This run uses the ASAP7 PDK with modified .lib files. The gates' delay, capacitance and power values were changed, so the results differ from those of the original ASAP7. The other PDK files (.lef, .gds, wire RC) are unchanged.

`config.mk`:
```
export PLATFORM = asap7
export DESIGN_NAME = aes_stream_arbiter
export DESIGN_NICKNAME = d
export VERILOG_FILES = /design/src/rtl/aes_stream_arbiter.sv
export SDC_FILE = /design/constraint.sdc
export NUM_CORES = 1
export LEC_CHECK = 0
export ABC_AREA = 1
export BC_NLDM_LIB_FILES = /design/modified/asap7sc7p5t_AO_RVT_FF_nldm_211120.lib /design/modified/asap7sc7p5t_INVBUF_RVT_FF_nldm_220122.lib /design/modified/asap7sc7p5t_OA_RVT_FF_nldm_211120.lib /design/modified/asap7sc7p5t_SIMPLE_RVT_FF_nldm_211120.lib /design/modified/asap7sc7p5t_SEQ_RVT_FF_nldm_220123.lib
export BUFFER_PORTS_ARGS = -buffer_cell BUFx2_ASAP7_75t_R
export CAP_MARGIN = 40
export CORE_ASPECT_RATIO = 0.9
export CORE_MARGIN = 1
export CORE_UTILIZATION = 37
export CORNER = BC
export CTS_BUF_LIST = BUFx8_ASAP7_75t_R
export DETAILED_ROUTE_END_ITERATION = 10
export PLACE_DENSITY = 0.84
export REMOVE_ABC_BUFFERS = 1
export SETUP_SLACK_MARGIN = 5.0
export SKIP_LAST_GASP = 1
export SYNTH_ARGS = -nofsm -noshare
export SYNTH_HDL_FRONTEND = slang
export SYNTH_SLANG_ARGS = --single-unit
```
`constraint.sdc`:
```
# times in ps, capacitances in fF
create_clock -name aes_clk -period 386 [get_ports aes_clk]
set_input_delay 115.8 -clock aes_clk [delete_from_list [all_inputs] [get_ports aes_clk]]
set_output_delay 115.8 -clock aes_clk [all_outputs]
set_load 2 [all_outputs]
```
`src/rtl/aes_stream_arbiter.sv`:
```
// rtl/aes_stream_arbiter.sv - two-requester packet arbiter in front of an AES controller
// Packets are granted whole; an ID FIFO of grant tags routes responses back in order.
module aes_stream_arbiter #(
  parameter int DATA_WIDTH    = 32,
  parameter int ID_FIFO_DEPTH = 4
) (
  input  logic                              aes_clk,
  input  logic                              aes_reset,
  input  logic [1:0]                        req_valid,
  input  logic [2*DATA_WIDTH-1:0]           req_data,
  input  logic [1:0]                        req_last,
  output logic [1:0]                        req_ready,
  output logic                              ctl_wren,
  output logic [DATA_WIDTH-1:0]             ctl_data,
  output logic                              ctl_tlast,
  input  logic                              ctl_busy,
  input  logic                              rsp_tvalid,
  input  logic [DATA_WIDTH-1:0]             rsp_tdata,
  input  logic                              rsp_tlast,
  output logic                              rsp_tready,
  output logic [1:0]                        out_tvalid,
  output logic [2*DATA_WIDTH-1:0]           out_tdata,
  output logic [1:0]                        out_tlast,
  input  logic [1:0]                        out_tready,
  output logic [$clog2(ID_FIFO_DEPTH):0]    pending_count
);

  localparam int PTR_W = $clog2(ID_FIFO_DEPTH);
  localparam int CNT_W = PTR_W + 1;

  typedef enum logic [1:0] {
    S_IDLE = 2'd0,
    S_PKT0 = 2'd1,
    S_PKT1 = 2'd2
  } state_e;

  state_e                   state_q;
  logic                     last_winner_q;

  logic [ID_FIFO_DEPTH-1:0] tag_mem_q, tag_mem_d;
  logic [PTR_W-1:0]         wr_ptr_q, wr_ptr_d;
  logic [PTR_W-1:0]         rd_ptr_q, rd_ptr_d;
  logic [CNT_W-1:0]         count_q, count_d;

  logic                     fifo_full;
  logic                     fifo_empty;
  logic                     grant_valid;
  logic                     grant_id;
  logic                     active;
  logic                     cur_id;
  logic                     xfer_last;
  logic                     head_id;
  logic                     push;
  logic                     pop;

  assign fifo_full  = (count_q == CNT_W'(ID_FIFO_DEPTH));
  assign fifo_empty = (count_q == '0);

  // On a tie the requester that did not win last time goes next.
  assign grant_valid = (state_q == S_IDLE) && !fifo_full && (|req_valid);
  assign grant_id    = (&req_valid) ? ~last_winner_q : req_valid[1];

  assign active = (state_q == S_PKT0) || (state_q == S_PKT1);
  assign cur_id = (state_q == S_PKT1);

  always_comb begin
    req_ready = 2'b00;
    ctl_wren  = 1'b0;
    ctl_data  = '0;
    ctl_tlast = 1'b0;
    if (active) begin
      req_ready[cur_id] = !ctl_busy;
      ctl_wren          = req_valid[cur_id] && !ctl_busy;
      ctl_data          = cur_id ? req_data[DATA_WIDTH +: DATA_WIDTH]
                                 : req_data[0 +: DATA_WIDTH];
      ctl_tlast         = req_last[cur_id];
    end
  end

  assign xfer_last = ctl_wren && req_last[cur_id];

  always_ff @(posedge aes_clk) begin
    if (aes_reset) begin
      state_q       <= S_IDLE;
      last_winner_q <= 1'b1;
    end else begin
      case (state_q)
        S_IDLE: begin
          if (grant_valid) begin
            state_q       <= grant_id ? S_PKT1 : S_PKT0;
            last_winner_q <= grant_id;
          end
        end
        S_PKT0, S_PKT1: begin
          if (xfer_last) state_q <= S_IDLE;
        end
        default: state_q <= S_IDLE;
      endcase
    end
  end

  assign head_id = tag_mem_q[rd_ptr_q];

  always_comb begin
    out_tvalid = 2'b00;
    out_tlast  = 2'b00;
    rsp_tready = 1'b0;
    if (!fifo_empty) begin
      out_tvalid[head_id] = rsp_tvalid;
      out_tlast[head_id]  = rsp_tlast;
      rsp_tready          = out_tready[head_id];
    end
  end

  assign out_tdata = {2{rsp_tdata}};

  assign push = grant_valid;
  assign pop  = rsp_tvalid && rsp_tready && rsp_tlast;

  // Pointers are exactly PTR_W bits wide, so they wrap modulo the depth.
  always_comb begin
    tag_mem_d = tag_mem_q;
    wr_ptr_d  = wr_ptr_q;
    rd_ptr_d  = rd_ptr_q;
    count_d   = count_q;
    if (push) begin
      tag_mem_d[wr_ptr_q] = grant_id;
      wr_ptr_d            = wr_ptr_q + 1'b1;
    end
    if (pop) begin
      rd_ptr_d = rd_ptr_q + 1'b1;
    end
    case ({push, pop})
      2'b10:   count_d = count_q + 1'b1;
      2'b01:   count_d = count_q - 1'b1;
      default: count_d = count_q;
    endcase
  end

  always_ff @(posedge aes_clk) begin
    if (aes_reset) begin
      tag_mem_q <= '0;
      wr_ptr_q  <= '0;
      rd_ptr_q  <= '0;
      count_q   <= '0;
    end else begin
      tag_mem_q <= tag_mem_d;
      wr_ptr_q  <= wr_ptr_d;
      rd_ptr_q  <= rd_ptr_d;
      count_q   <= count_d;
    end
  end

  assign pending_count = count_q;

  a_no_push_full: assert property (@(posedge aes_clk) disable iff (aes_reset)
    !(push && fifo_full));
  a_no_pop_empty: assert property (@(posedge aes_clk) disable iff (aes_reset)
    !(pop && fifo_empty));
  a_count_range: assert property (@(posedge aes_clk) disable iff (aes_reset)
    count_q <= CNT_W'(ID_FIFO_DEPTH));

endmodule

```
`asap7_excerpts/config.mk`:
```
# From asap7/config.mk (excerpt)
# A value set with ?= is a default, which the design's own settings replace.
export DONT_USE_CELLS          = *x1p*_ASAP7* *xp*_ASAP7*
export DONT_USE_CELLS          += SDF* ICG*
export PLACE_DENSITY ?= 0.60
export MIN_ROUTING_LAYER       ?= M2
export MIN_CLK_ROUTING_LAYER   ?= M4
export MAX_ROUTING_LAYER       ?= M7
```
`asap7_excerpts/tech.lef`:
```
# From asap7/lef/asap7_tech_1x_201209.lef (excerpt)
LAYER M1
  TYPE ROUTING ;
  DIRECTION VERTICAL ;
  PITCH 0.036 ;
  WIDTH 0.018 ;
END M1
LAYER M2
  TYPE ROUTING ;
  DIRECTION HORIZONTAL ;
  WIDTH 0.018 ;
  PITCH 0.045 0.036 ;
END M2
LAYER M3
  TYPE ROUTING ;
  DIRECTION VERTICAL ;
  PITCH 0.036 ;
  WIDTH 0.018 ;
END M3
LAYER M4
  TYPE ROUTING ;
  DIRECTION HORIZONTAL ;
  PITCH 0.048 ;
  WIDTH 0.024 ;
END M4
LAYER M5
  TYPE ROUTING ;
  DIRECTION VERTICAL ;
  PITCH 0.048 ;
  WIDTH 0.024 ;
END M5
LAYER M6
  TYPE ROUTING ;
  DIRECTION HORIZONTAL ;
  PITCH 0.064 ;
  WIDTH 0.032 ;
END M6
LAYER M7
  TYPE ROUTING ;
  DIRECTION VERTICAL ;
  PITCH 0.064 ;
  WIDTH 0.032 ;
  TYPE ROUTING ;
  DIRECTION VERTICAL ;
END M7
# From asap7/lef/asap7sc7p5t_28_R_1x_220121a.lef (excerpt)
SITE asap7sc7p5t
  CLASS CORE ;
  SIZE 0.054 BY 0.270 ;
END asap7sc7p5t
```
`asap7_excerpts/setRC.tcl`:
```
# From asap7/setRC.tcl (excerpt)
# Resistance in kohm and capacitance in fF, per um of wire. Final timing uses extracted values instead.
set_layer_rc -layer M2 -resistance 4.62311E-02 -capacitance 1.84542E-01
set_layer_rc -layer M3 -resistance 3.63251E-02 -capacitance 1.53955E-01
set_layer_rc -layer M4 -resistance 2.03083E-02 -capacitance 1.89434E-01
set_layer_rc -layer M5 -resistance 1.93005E-02 -capacitance 1.71593E-01
set_layer_rc -layer M6 -resistance 1.18619E-02 -capacitance 1.76146E-01
set_layer_rc -layer M7 -resistance 1.25311E-02 -capacitance 1.47030E-01
set_wire_rc -signal -resistance 3.23151E-02 -capacitance 1.73323E-01
set_wire_rc -clock -resistance 5.13971E-02 -capacitance 1.44549E-01
```
`asap7_excerpts/modified/cells.lib`:
```
/* Modified .lib (not the original ASAP7 values) */
/* An excerpt, not the whole library; the values are the modified ones that the flow read. It holds,
   for a selection of cell families, the type with the most total area after synthesis of the first
   run. It also covers part of the worst setup path after synthesis of the first run. Delay tables
   are given for some arcs of that path, cut to the rows and columns near its slews and loads. Of an
   arc's conditions, only those that set its delay on the path are kept. The other tables are
   samples, cut to their first index points. All files have the units and conditions of the first.
   Everything else is left out. */
/* /design/modified/asap7sc7p5t_AO_RVT_FF_nldm_211120.lib (modified) */
library (asap7sc7p5t_AO_RVT_FF_nldm_211120) {
  delay_model : table_lookup;
  capacitive_load_unit (1,ff);
  leakage_power_unit : "1pW";
  time_unit : "1ps";
  voltage_unit : "1V";
  nom_voltage : 0.77;
  lu_table_template (delay_template_7x7_x1) {
    variable_1 : input_net_transition;
    variable_2 : total_output_net_capacitance;
  }
  power_lut_template (power_template_7x7_x1) {
    variable_1 : input_transition_time;
    variable_2 : total_output_net_capacitance;
  }
  cell (AO21x1_ASAP7_75t_R) {
    area : 0.08748;
    pin (Y) {
      direction : output;
      function : "(A1 * A2) + (B)";
      max_capacitance : 46.08;
      timing () {
        related_pin : "B";
        timing_sense : positive_unate;
        timing_type : combinational;
        when : "(!A1 * A2)";
        cell_fall (delay_template_7x7_x1) {
          index_1 ("10, 20, 40");
          index_2 ("0.72, 1.44, 2.88");
          values ( \
            "21.2529, 24.1367, 29.1279", \
            "24.0099, 26.9223, 31.9436", \
            "28.2671, 31.2909, 36.4154" \
          );
        }
      }
    }
    pin (A1) {
      direction : input;
      capacitance : 0.77501;
    }
    pin (A2) {
      direction : input;
      capacitance : 0.792716;
    }
    pin (B) {
      direction : input;
      capacitance : 0.793079;
    }
  }
  cell (AO22x1_ASAP7_75t_R) {
    area : 0.13122;
    leakage_power () {
      value : 39.5327;
    }
    pin (Y) {
      direction : output;
      function : "(A1 * A2) + (B1 * B2)";
      max_capacitance : 46.08;
      internal_power () {
        related_pin : "B2";
        when : "(!A1 * !A2 * B1)";
        rise_power (power_template_7x7_x1) {
          index_1 ("5, 10");
          index_2 ("0.72, 1.44");
          values ( \
            "0.167572, 0.174424", \
            "0.161887, 0.168339" \
          );
        }
      }
    }
    pin (A1) {
      direction : input;
      capacitance : 0.518901;
    }
    pin (A2) {
      direction : input;
      capacitance : 0.563866;
    }
    pin (B1) {
      direction : input;
      capacitance : 0.549357;
    }
    pin (B2) {
      direction : input;
      capacitance : 0.582661;
    }
  }
}
/* /design/modified/asap7sc7p5t_INVBUF_RVT_FF_nldm_220122.lib (modified) */
library (asap7sc7p5t_INVBUF_RVT_FF_nldm_211120) {
  lu_table_template (delay_template_7x7_x1) {
    variable_1 : input_net_transition;
    variable_2 : total_output_net_capacitance;
  }
  power_lut_template (power_template_7x7_x1) {
    variable_1 : input_transition_time;
    variable_2 : total_output_net_capacitance;
  }
  cell (BUFx2_ASAP7_75t_R) {
    area : 0.0729;
    leakage_power () {
      value : 81.7599;
    }
    pin (Y) {
      direction : output;
      function : "A";
      max_capacitance : 92.16;
      timing () {
        related_pin : "A";
        timing_sense : positive_unate;
        timing_type : combinational;
        cell_rise (delay_template_7x7_x1) {
          index_1 ("5, 10");
          index_2 ("1.44, 2.88");
          values ( \
            "20.7895, 24.5362", \
            "23.2875, 27.0247" \
          );
        }
      }
      internal_power () {
        related_pin : "A";
        rise_power (power_template_7x7_x1) {
          index_1 ("5, 10");
          index_2 ("1.44, 2.88");
          values ( \
            "0.223054, 0.233233", \
            "0.216377, 0.225241" \
          );
        }
      }
    }
    pin (A) {
      direction : input;
      capacitance : 0.565501;
    }
  }
  cell (INVx1_ASAP7_75t_R) {
    area : 0.04374;
    leakage_power () {
      value : 15.6558;
    }
    pin (Y) {
      direction : output;
      function : "!A";
      max_capacitance : 46.08;
      timing () {
        related_pin : "A";
        timing_sense : negative_unate;
        timing_type : combinational;
        cell_rise (delay_template_7x7_x1) {
          index_1 ("10, 20");
          index_2 ("0.72, 1.44, 2.88");
          values ( \
            "8.33247, 11.0532, 15.8611", \
            "10.9448, 14.5588, 20.2536" \
          );
        }
      }
    }
    pin (A) {
      direction : input;
      capacitance : 0.970877;
    }
  }
  cell (INVx4_ASAP7_75t_R) {
    area : 0.08748;
    pin (Y) {
      direction : output;
      function : "!A";
      max_capacitance : 184.32;
      timing () {
        related_pin : "A";
        timing_sense : negative_unate;
        timing_type : combinational;
        cell_fall (delay_template_7x7_x1) {
          index_1 ("40, 80");
          index_2 ("5.76, 11.52, 23.04");
          values ( \
            "16.0314, 23.3216, 34.2893", \
            "20.2292, 29.8772, 44.6752" \
          );
        }
      }
    }
    pin (A) {
      direction : input;
      capacitance : 3.68249;
    }
  }
}
/* /design/modified/asap7sc7p5t_OA_RVT_FF_nldm_211120.lib (modified) */
library (asap7sc7p5t_OA_RVT_FF_nldm_211120) {
  lu_table_template (delay_template_7x7_x1) {
    variable_1 : input_net_transition;
    variable_2 : total_output_net_capacitance;
  }
  cell (OAI21x1_ASAP7_75t_R) {
    area : 0.11664;
    leakage_power () {
      value : 63.1865;
    }
    pin (Y) {
      direction : output;
      function : "(!A1 * !A2) + (!B)";
      max_capacitance : 46.08;
      timing () {
        related_pin : "B";
        timing_sense : negative_unate;
        timing_type : combinational;
        when : "(!A1 * A2)";
        cell_fall (delay_template_7x7_x1) {
          index_1 ("40, 80, 160");
          index_2 ("2.88, 5.76");
          values ( \
            "18.5828, 25.7464", \
            "23.6259, 32.8826", \
            "30.108, 42.2822" \
          );
        }
      }
    }
    pin (A1) {
      direction : input;
      capacitance : 1.59858;
    }
    pin (A2) {
      direction : input;
      capacitance : 1.39181;
    }
    pin (B) {
      direction : input;
      capacitance : 1.77877;
    }
  }
}
/* /design/modified/asap7sc7p5t_SIMPLE_RVT_FF_nldm_211120.lib (modified) */
library (asap7sc7p5t_SIMPLE_RVT_FF_nldm_250407) {
  lu_table_template (delay_template_7x7) {
    variable_1 : input_net_transition;
    variable_2 : total_output_net_capacitance;
  }
  cell (AND3x1_ASAP7_75t_R) {
    area : 0.08748;
    cell_leakage_power : 32.886;
    leakage_power () {
      value : 32.886;
    }
    pin (Y) {
      direction : output;
      function : "(A * B * C)";
      max_capacitance : 46.08;
      timing () {
        related_pin : "A";
        timing_sense : positive_unate;
        timing_type : combinational;
        cell_rise (delay_template_7x7) {
          index_1 ("5, 10, 20");
          index_2 ("0.72, 1.44, 2.88");
          values ( \
            "26.1361, 30.3839, 37.6372", \
            "28.2197, 32.4438, 39.6859", \
            "32.35, 36.5963, 43.8612" \
          );
        }
      }
    }
    pin (A) {
      direction : input;
      capacitance : 0.692521;
    }
    pin (B) {
      direction : input;
      capacitance : 0.649194;
    }
    pin (C) {
      direction : input;
      capacitance : 0.684142;
    }
  }
  cell (NAND2x1_ASAP7_75t_R) {
    area : 0.08748;
    cell_leakage_power : 40.1625;
    leakage_power () {
      value : 40.1625;
    }
    pin (Y) {
      direction : output;
      function : "(!A) + (!B)";
      max_capacitance : 46.08;
    }
    pin (A) {
      direction : input;
      capacitance : 1.51057;
    }
    pin (B) {
      direction : input;
      capacitance : 1.51277;
    }
  }
  cell (NAND2x2_ASAP7_75t_R) {
    area : 0.1458;
    pin (Y) {
      direction : output;
      function : "(!A) + (!B)";
      max_capacitance : 92.16;
      timing () {
        related_pin : "B";
        timing_sense : negative_unate;
        timing_type : combinational;
        cell_rise (delay_template_7x7) {
          index_1 ("20, 40, 80");
          index_2 ("2.88, 5.76, 11.52, 23.04");
          values ( \
            "15.9467, 21.4241, 31.0329, 49.9561", \
            "21.0367, 28.2264, 39.4885, 58.5035", \
            "28.5339, 37.974, 52.7739, 75.4606" \
          );
        }
      }
    }
    pin (A) {
      direction : input;
      capacitance : 2.93873;
    }
    pin (B) {
      direction : input;
      capacitance : 3.11046;
    }
  }
  cell (NOR2x1_ASAP7_75t_R) {
    area : 0.08748;
    cell_leakage_power : 33.9459;
    leakage_power () {
      value : 33.9459;
    }
    pin (Y) {
      direction : output;
      function : "(!A * !B)";
      max_capacitance : 46.08;
      timing () {
        related_pin : "A";
        timing_sense : negative_unate;
        timing_type : combinational;
        cell_rise (delay_template_7x7) {
          index_1 ("5, 10, 20");
          index_2 ("0.72, 1.44, 2.88");
          values ( \
            "9.6102, 12.2858, 17.519", \
            "11.3364, 14.0974, 19.3568", \
            "13.5603, 16.8522, 22.6962" \
          );
        }
      }
    }
    pin (A) {
      direction : input;
      capacitance : 1.34001;
    }
    pin (B) {
      direction : input;
      capacitance : 1.35815;
    }
  }
}
/* /design/modified/asap7sc7p5t_SEQ_RVT_FF_nldm_220123.lib (modified) */
library (asap7sc7p5t_SEQ_RVT_FF_nldm_220123) {
  lu_table_template (delay_template_7x7) {
    variable_1 : input_net_transition;
    variable_2 : total_output_net_capacitance;
  }
  power_lut_template (passive_power_template_7x1) {
    variable_1 : input_transition_time;
  }
  cell (DFFHQNx1_ASAP7_75t_R) {
    area : 0.2916;
    leakage_power () {
      value : 82.8839;
    }
    pin (QN) {
      direction : output;
      function : "IQN";
      max_capacitance : 46.08;
      timing () {
        related_pin : "CLK";
        timing_sense : non_unate;
        timing_type : rising_edge;
        cell_fall (delay_template_7x7) {
          index_1 ("5, 10");
          index_2 ("1.44, 2.88, 5.76, 11.52");
          values ( \
            "66.2097, 76.8962, 93.2872, 120.626", \
            "69.0366, 79.7258, 96.1149, 123.426" \
          );
        }
      }
    }
    pin (CLK) {
      direction : input;
      capacitance : 0.694273;
      internal_power () {
        when : "(!D * !QN)";
        fall_power (passive_power_template_7x1) {
          index_1 ("5, 10, 20");
          values ( \
            "0.547454, 0.543034, 0.539102" \
          );
        }
      }
    }
    pin (D) {
      direction : input;
      capacitance : 0.826395;
    }
    ff (IQN,IQNN) {
      clocked_on : "CLK";
      next_state : "!D";
    }
  }
}
```
Results with the modified .lib:
Word level (Yosys, flattened, before mapping) --
Index checks and enable logic that the tools add are counted. W data, S select, Z words.
Operators by class: add/sub/neg operators 4, order comparisons 7, equal/unequal tests 7, muxes and demuxes 29, bitwise logic cells 4, reductions and logical operators 20
Operators by type and width (count):
- $mux W32 | 2
- $mux W1 | 14
- $mux W2 | 6
- $logic_and A1 B1 Y1 | 9
- $and A2 B2 Y2 | 3
- $lt A2 B3 Y1 const B | 2
- $pmux W3 S2 | 1
- $reduce_and A2 Y1 | 3
- $add A2 B1 Y2 const B | 2
- $bwmux W4 | 1
- $eq A2 B1 Y1 const B | 2
- $eq A2 B2 Y1 const B | 2
- $lt A1 B2 Y1 const B | 2
- $ne A2 B2 Y1 const B | 2
- $pmux W2 S2 | 1
- $reduce_or A2 Y1 | 2
- $add A3 B1 Y3 const B | 1
- $eq A3 B3 Y1 const B | 1
- $logic_not A3 Y1 | 1
- $sub A3 B1 Y3 const B | 1
- $bmux W1 S2 | 1
- $demux W1 S1 | 2
- $demux W1 S2 | 1
- $ge A1 B1 Y1 const B | 2
- other kinds (6) | 7
Storage, ports and cells: register bits 14, bits of input ports 107, output and inout bits 108, logic and storage cells 77

Depth between registers and ports, before layout --
Gate-level depths: netlist of the first run.
depth in word-level cells 9, gate-level depth with buffers 10, mapped depth without buffers 9

Worst setup path after synthesis of the first run --
No wires, ideal clock.
path kind register to output, from register count_q[1], in the netlist pending_count[1], to output rsp_tready, arrival time 228.1 ps, data required time 270.2 ps, slack 42.1 ps, cell stages (with the launch flop) 7, buffers on the path 0, cell sequence DFFHQNx1 -> NAND2x2 -> INVx4 -> NAND2x2 -> OAI21x1 -> AO21x1 -> INVx1
On the way: longest elaborated chain between the ends 2
RTL lines:
- from (decl) | RTL line 43 | logic [CNT_W-1:0] count_q, count_d;
- from (signal assigned) | RTL line 150 | count_q <= count_d;
- $logic_not A3 Y1 | RTL line 57 | assign fifo_empty = (count_q == '0);
- $mux W1 | RTL line 108 | if (!fifo_empty) begin
- to (decl) | RTL line 20 | output logic rsp_tready,
Every way passes these cells.

Worst setup path after layout of the first run --
from register state_q[0], to output ctl_data[7]
On the way: longest elaborated chain between the ends 3, elaborated cells on any way between the ends 5, classes of those cells eq/ne (2); mux (2); reduce/logical (1)
RTL lines:
- from (decl) | RTL line 37 | state_e state_q;
- from (signal assigned) | RTL line 90 | state_q <= grant_id ? S_PKT1 : S_PKT0;
- $eq A2 B2 Y1 / $eq A2 B1 Y1 (equally long branches) | RTL line 63, 64
- $mux W32 / $logic_or A1 B1 Y1 (equally long branches) | RTL line 74, 63
- $mux W32 (*) | RTL line 71 | if (active) begin
- to (decl) | RTL line 14 | output logic [DATA_WIDTH-1:0] ctl_data,
Every way passes the cells marked *; elsewhere a longest branch is shown, timed or not.

Use of the excerpt's cells after synthesis of the first run --
Instances and area:
- BUFx2 | count 71, area 5.176 sq um
- AO22x1 | count 32, area 4.199 sq um
- DFFHQNx1 | count 14, area 4.082 sq um
- NOR2x1 | count 14, area 1.225 sq um
- OAI21x1 | count 8, area 0.933 sq um
- AND3x1 | count 10, area 0.875 sq um
- INVx1 | count 19, area 0.831 sq um
- NAND2x1 | count 9, area 0.787 sq um
- NAND2x2 | count 4, area 0.583 sq um
- AO21x1 | count 6, area 0.525 sq um
- INVx4 | count 1, area 0.087 sq um
- other types (13) | count 32, area 3.980 sq um
- total | count 220, area 23.284 sq um

Worst setup path after synthesis of the first run, arc by arc --
No wires, ideal clock.
Start of the path: path kind register to output, clock arrival at the launching flip-flop 0.0 ps
Arc by arc:
- DFFHQNx1 | arc CLK->QN, edge in and out rise->fall, input slew 0.0 ps, fanout 3, load capacitance 5.44 fF, cell delay 88.6 ps
- NAND2x2 | arc B->Y, edge in and out fall->rise, input slew 67.9 ps, fanout 3, load capacitance 6.12 fF, cell delay 35.9 ps
- INVx4 | arc A->Y, edge in and out rise->fall, input slew 42.5 ps, fanout 3, load capacitance 6.34 fF, cell delay 17.0 ps
- NAND2x2 | arc B->Y, edge in and out fall->rise, input slew 21.4 ps, fanout 5, load capacitance 4.51 fF, cell delay 19.5 ps
- OAI21x1 | arc B->Y, edge in and out rise->fall, input slew 40.7 ps, fanout 3, load capacitance 5.61 fF, cell delay 25.5 ps
- AO21x1 | arc B->Y, edge in and out fall->fall, input slew 33.9 ps, fanout 1, load capacitance 0.97 fF, cell delay 28.0 ps
- INVx1 | arc A->Y, edge in and out fall->rise, input slew 11.8 ps, fanout 1, load capacitance 2.00 fF, cell delay 13.6 ps
End of the path: arrival time 228.1 ps, data required time 270.2 ps, slack 42.1 ps

Results with the modified .lib:
==> results.toml, run 1 <==
[worst_setup_path]
start_kind = "register"
max_stage_delay_ps = 83
crit_type = "reg2out"
worst-r2r-setup-slack_ps = 6
path_buf_inv = 3
crit_chain = "BUFx3, NOR2x2, BUFx6f, AO22x1, BUFx2"
critPathCaptureType = "output port"
cp.depth = 5
worstSetupEndpoint = "ctl_data[7]"
r2r_start = "rd_ptr_q[1]"
cpLargestDelayFamily = "buffers and inverters"
cpMaxStageDelayCell = "DFFHQNx1"
required_ps = 270
timing.rr.end = "pending_count[0]"
r2r_cells = 12
critPathMaxFanout = 9
crit_start = "state_q[0]"
critPathArrivalTime_ps = 297

[cells_and_area]
area_growth_pct = 40.58
final_layout_size_suffix_gt1_frac = 0.6599
final-seq-area_sq_um = 4.112
finish.net_count = 402
diodes = 0
final.fill_count = 291
finish.utilization = 0.5399
multi_input_area_sq_um = 13.01

[cts]
h-tree-depth = 1
cts_buffer_depth = 2
cts_root_buf = "BUFx8"
cts.reportedPaths.clkPinSlew_ps = 18
tritoncts_num_sinks = 14
worstSkewPairLatency_ps = 56
numCtsBuffers = 3
cts_tree = "built"

[synth]
synth_cell_types = 24
synth_area_sq_um = 23.28
syn_inst = 220
seq_area_frac_synth = 0.1753
synth_most_common_cell = "BUFx2"
synth_ff_type = "DFFHQNx1"
async_flop_share = 0
yosys_warnings = 1
postSynthAreaPerCell_sq_um = 0.1058
yosys-top-cells-area = "BUFx2 22%, AO22x1 18%, DFFHQNx1 18%, NOR2x1 5.3%, OAI21x1 4.0%"
synth_top_cell_by_area = "BUFx2"
synth_commonest_cells = "71 x BUFx2, 32 x AO22x1, 19 x INVx1"
synth_top_cell_area_share = 0.2223
synth_seq_cells = 14

[sta]
setup_violations = 39
tightestPinTransition_ps = 89.74
fin_crit_sh = 1.069
finalHoldViolCount = 0
rsz0062_at_grt = "true"
maxSlewViolCount = 0
fmax_ghz = 2.424
setup_slack_ps = -26.52
finClkSkew_ps = 1.965
relSlewSlack = 0.7196
fin_setup_tns_ps = -883.7
layout_min_cycle_time_ps = 412.5

[power_and_ir_drop]
power_frac_comb = 0.682
swShare = 0.4320
power_frac_clock = 0.152
seq_power_share = 0.166
ir_drop_mv = 2.689
power_density_mw_per_mm2 = 11710
p_switching_w = 0.0001656
internal_power_w = 0.0002177
leakagePower_nw = 16.23

[global_route]
grt_pass1_wl_mm = 1.291
use_m4 = 0.1201
use_m2 = 0.1608
grt-ovfl-total = 0
grt_max_degree = 10
track_usage = 0.1073
m3_usage = 0.1502
busiest_layer = "M2"
grt_pass1_vias = 2386

[floorplan]
die_area_sq_um = 98.69
row_count = 27
die-height_um = 9.525
io-pin-count = 215
core_area_sq_um = 60.62
start_util = 0.3841
die_x_um = 10.36

[drt]
vias_per_cell = 6.914
dr.pass1.iters = 3
ant_nets = 0
drt-total-wl_um = 938
vias = 2406
drtIter0Drc = 50
drcViolationCount = 0
wire_per_inst_um = 2.695

[placement]
io_buffer_count = 118
dpl.hpwl_um = 735
place_congestion = 0.5612
dp_slack_ps = 15.71

[job]
drv_cap = 0

[status]
outcome = "finished with violations"
violations = "negative setup slack"

[hold_path]
worstHoldPathType = "reg2reg"
-- flip-flops by register name, indices dropped and copies added, names as in the netlist --
name / count
rd_ptr_q: 2
state_q: 2
pending_count: 3
tag_mem_q: 4
wr_ptr_q: 2
last_winner_q: 1
-- layout make-up --
class | count | share of cell area
clock inverters | 1 | 0.001336
repair buffers | 143 | 0.3768
clock buffers | 3 | 0.01604
well taps | 54 | 0.04811
flip-flops and latches | 14 | 0.1256
inverters | 23 | 0.03474
multi-input cells | 110 | 0.3973
-- routing by layer --
| metal | routed length, um | part of all wire |
|---|---|---|
| M2 | 234 | 0.25 |
| M3 | 299 | 0.32 |
| M4 | 185 | 0.20 |
| M5 | 161 | 0.17 |
| M6 | 55 | 0.059 |
| M7 | 1 | 0.0011 |
-- power groups by stage --
| stage | sequential [W] | combinational [W] | clock [W] |
|---|---|---|---|
| after floorplan | 0.0000667 | 0.000143 | 0 |
| after global placement | 0.0000660 | 0.000207 | 0 |
| after detailed placement | 0.0000662 | 0.000209 | 0 |
| after CTS | 0.0000636 | 0.000241 | 0.0000587 |
| after global routing | 0.0000641 | 0.000271 | 0.0000603 |
| final | 0.0000636 | 0.000261 | 0.0000583 |
-- worst register-to-register path, stage delays in order, from the launching register on --
cell and delay [ps]:
DFFHQNx2 101, INVx3 27, NOR2x2 18, OAI22x1 25, OAI21x1 13, BUFx3 25, BUFx3 20, BUFx3 27
NOR3x2 30, NAND2x2 30, NAND2x2 22, OAI21x1 14, NOR2x2 12
-- through the flow --
step / total power, W / cell area (sq um) / instances / hold WS [ps]
CTS: 0.0003634 / 31.62 / 346 / 63.88
detailed placement: 0.0002750 / 28.66 / 325 / 63.30
global placement: 0.0002732 / 28.66 / 325 / 61.88
global route: 0.0003958 / 32.73 / 348 / 64.80
floorplan: 0.0002095 / 17.85 / 147 / 60.79
finish: 0.0003833 / 32.73 / 348 / 63.42
-- worst min-delay path by stage --
| stage | from | end | slack [ps] | cells past startpoint |
|---|---|---|---|---|
| detailed placement | last_winner_q | last_winner_q | 63 | 1 |
| floorplan | last_winner_q | last_winner_q | 61 | 1 |
| global placement | last_winner_q | last_winner_q | 62 | 1 |
| global route | last_winner_q | last_winner_q | 65 | 1 |
| finish | last_winner_q | last_winner_q | 63 | 1 |
| CTS | last_winner_q | last_winner_q | 64 | 1 |
-- placed cells by master (no fill, tap or decap) --
cell type,instances
BUFx2,90
BUFx3,33
INVx1,20
BUFx6f,19
AO22x2,18
AO22x1,14
NOR2x1,12
DFFHQNx1,12
AND3x1,10
NAND2x1,9
OAI21x1,8
NOR2x2,6
AO21x1,6
OA21x2,6
AOI21x1,6
OA211x2,5
NAND2x2,4
INVx3,3
BUFx8,3
DFFHQNx2,2
OAI22x1,1
INVx4,1
AO32x1,1
OA31x2,1
NOR3x2,1
NAND3x1,1
AND2x2,1
BUFx4f,1
-- kinds of logic after synthesis --
group,share of synthesized area
buffers and inverters,0.2824
AO/OA/AOI/OAI,0.3450
AND/OR/NAND/NOR,0.1972
flip-flops,0.1753
-- timing repair --
item	in CTS	in global routing
setup buffers	10	2
cloned	7	0
gates resized for setup	42	38
setup endpoints to repair	39	39
pin swaps	17	15
endpoints found under the hold margin	0	0
hold buffers	0	0
(Power assumes the default switching activity.)
==> run 2, diff against run 1 <==
--- a/config.mk
+++ b/config.mk
@@ -18,7 +18,6 @@
 export PLACE_DENSITY = 0.84
 export REMOVE_ABC_BUFFERS = 1
 export SETUP_SLACK_MARGIN = 5.0
-export SKIP_LAST_GASP = 1
 export SYNTH_ARGS = -nofsm -noshare
 export SYNTH_HDL_FRONTEND = slang
 export SYNTH_SLANG_ARGS = --single-unit
Results with the modified .lib:
==> results.toml, run 2 (same netlist as run 1, synthesis figures left out) <==
[drt]
vias = 2460
drtIter0Drc = 67
vias_per_cell = 7.069
ant_nets = 0
drt-total-wl_um = 961
dr.pass1.iters = 2
drcViolationCount = 0
wire_per_inst_um = 2.761

[floorplan]
start_util = 0.3841
die_x_um = 10.36
core_area_sq_um = 60.62
die_area_sq_um = 98.69
die-height_um = 9.525
row_count = 27
io-pin-count = 215

[worst_setup_path]
required_ps = 270
max_stage_delay_ps = 83
timing.rr.end = "pending_count[0]"
crit_type = "reg2out"
crit_start = "state_q[0]"
start_kind = "register"
critPathMaxFanout = 9
r2r_cells = 12
cpMaxStageDelayCell = "DFFHQNx1"
critPathArrivalTime_ps = 299
worstSetupEndpoint = "ctl_data[2]"
r2r_start = "rd_ptr_q[1]"
crit_chain = "BUFx3, NOR2x2, BUFx6f, AO22x1, BUFx3"
worst-r2r-setup-slack_ps = 15
crit_top_cell = "BUFx3"
critPathCaptureType = "output port"

[power_and_ir_drop]
swShare = 0.4265
p_switching_w = 0.0001690
report.power.total_w = 0.0003962
leakagePower_nw = 17.21
power_frac_clock = 0.148
seq_power_share = 0.161
power_frac_comb = 0.692
internal_power_w = 0.0002272
ir_drop_mv = 2.709
power_density_mw_per_mm2 = 11850

[status]
violations = "negative setup slack"
outcome = "finished with violations"

[cells_and_area]
diodes = 0
top_register = "tag_mem_q"
finish.net_count = 402
largest_reg_flops = 4
finalNonFillerCells = 348
finish.utilization = 0.5515
final_layout_size_suffix_gt1_frac = 0.6701
layout_common_cells = "79 x BUFx2, 36 x BUFx3, 28 x BUFx6f, 21 x AO22x2, 20 x INVx1"
area_growth_pct = 43.58
final.fill_count = 292
final_common_cell = "BUFx2"

[sta]
fin_crit_sh = 1.074
rsz0062_at_grt = "true"
fmax_ghz = 2.412
finClkSkew_ps = 1.953
tightestPinTransition_ps = 90.04
finalHoldViolCount = 0
layout_min_cycle_time_ps = 414.7
maxSlewViolCount = 0
setup_slack_ps = -28.68
relSlewSlack = 0.7186
fin_hold_ws_ps = 63.65
setup_violations = 39
fin_setup_tns_ps = -929.5

[cts]
hold_buffers = 0
tritoncts_num_sinks = 14
cts_tree = "built"
numCtsBuffers = 3
cts_buffer_depth = 2
worstSkewPairLatency_ps = 56
h-tree-depth = 1
cts_root_buf = "BUFx8"
cts.reportedPaths.clkPinSlew_ps = 18

[placement]
dpl.hpwl_um = 735
dp.cells = 325
place_congestion = 0.5612
io_buffer_count = 118

[global_route]
grt_pass1_vias = 2385
grt_pass1_wl_mm = 1.301
track_usage = 0.1080
grt_max_degree = 10
grt-ovfl-total = 0

[hold_path]
worstHoldPathType = "reg2reg"
hold_path_depth = 1

[job]
drv_cap = 0
## run 2: cell count changes in the layout (fill, tap and decap cells not counted)
cell    before  now
AO22x2      18   21
BUFx6f      19   28
AO22x1      14   11
BUFx4f       1    0
BUFx2       90   79
BUFx3       33   36
## run 2: power groups by stage
stage | registers (W) | logic (W) | clock network (W)
floorplan | 0.0000667 | 0.000143 | 0
global placement | 0.0000660 | 0.000207 | 0
detailed placement | 0.0000662 | 0.000209 | 0
CTS | 0.0000636 | 0.000245 | 0.0000587
global route | 0.0000641 | 0.000284 | 0.0000603
finish | 0.0000636 | 0.000274 | 0.0000585
## run 2: area by class of cell
type | count | area [sq um] | area share
multi-input combinational | 110 | 13.05 | 0.3903
timing repair buffer | 143 | 12.99 | 0.3886
sequential | 14 | 4.112 | 0.1230
tap | 54 | 1.575 | 0.04710
inverter | 23 | 1.137 | 0.03402
clock buffer | 3 | 0.5249 | 0.01570
clock inverter | 1 | 0.04374 | 0.001308
## run 2: per-layer routing
layer / vias to the layer above / track usage / routed length [um] / part of all wire
M5: 53 / 0.07108 / 160 / 0.17
M1: 829 / - / - / -
M4: 198 / 0.1189 / 188 / 0.20
M3: 243 / 0.1534 / 317 / 0.33
M2: 1127 / 0.1641 / 239 / 0.25
M6: 10 / 0.06766 / 54 / 0.056
M7: - / 0 / 1 / 0.0010
## run 2: worst max-delay path: cells and delay by family, from the launching register on
kind	cells	cell delay (ps)
AO/OA/AOI/OAI	1	31
buffers and inverters	3	100
flip-flops	1	83
AND/OR/NAND/NOR	1	26
## run 2: how the worst min path moves through the flow
stage / slack, ps / startpoint / to
after floorplan: 61 / last_winner_q / last_winner_q
after detailed placement: 63 / last_winner_q / last_winner_q
after global placement: 62 / last_winner_q / last_winner_q
final: 64 / last_winner_q / last_winner_q
after global routing: 65 / last_winner_q / last_winner_q
after CTS: 64 / last_winner_q / last_winner_q
## run 2: through the flow
| stage | area, sq um | setup slack, ps |
|---|---|---|
| 4_1_cts | 31.84 | -24.82 |
| 5_1_grt | 33.43 | -33.53 |
| 6_report | 33.43 | -28.68 |
| 3_3_place_gp | 28.66 | 18.10 |
| 2_1_floorplan | 17.85 | 14.19 |
| 3_5_place_dp | 28.66 | 15.71 |
## run 2: timing repair
item,CTS,global route
pin swaps,18,21
cloned,7,0
gates resized for setup,54,50
setup buffers,10,2
setup endpoints to repair,39,39
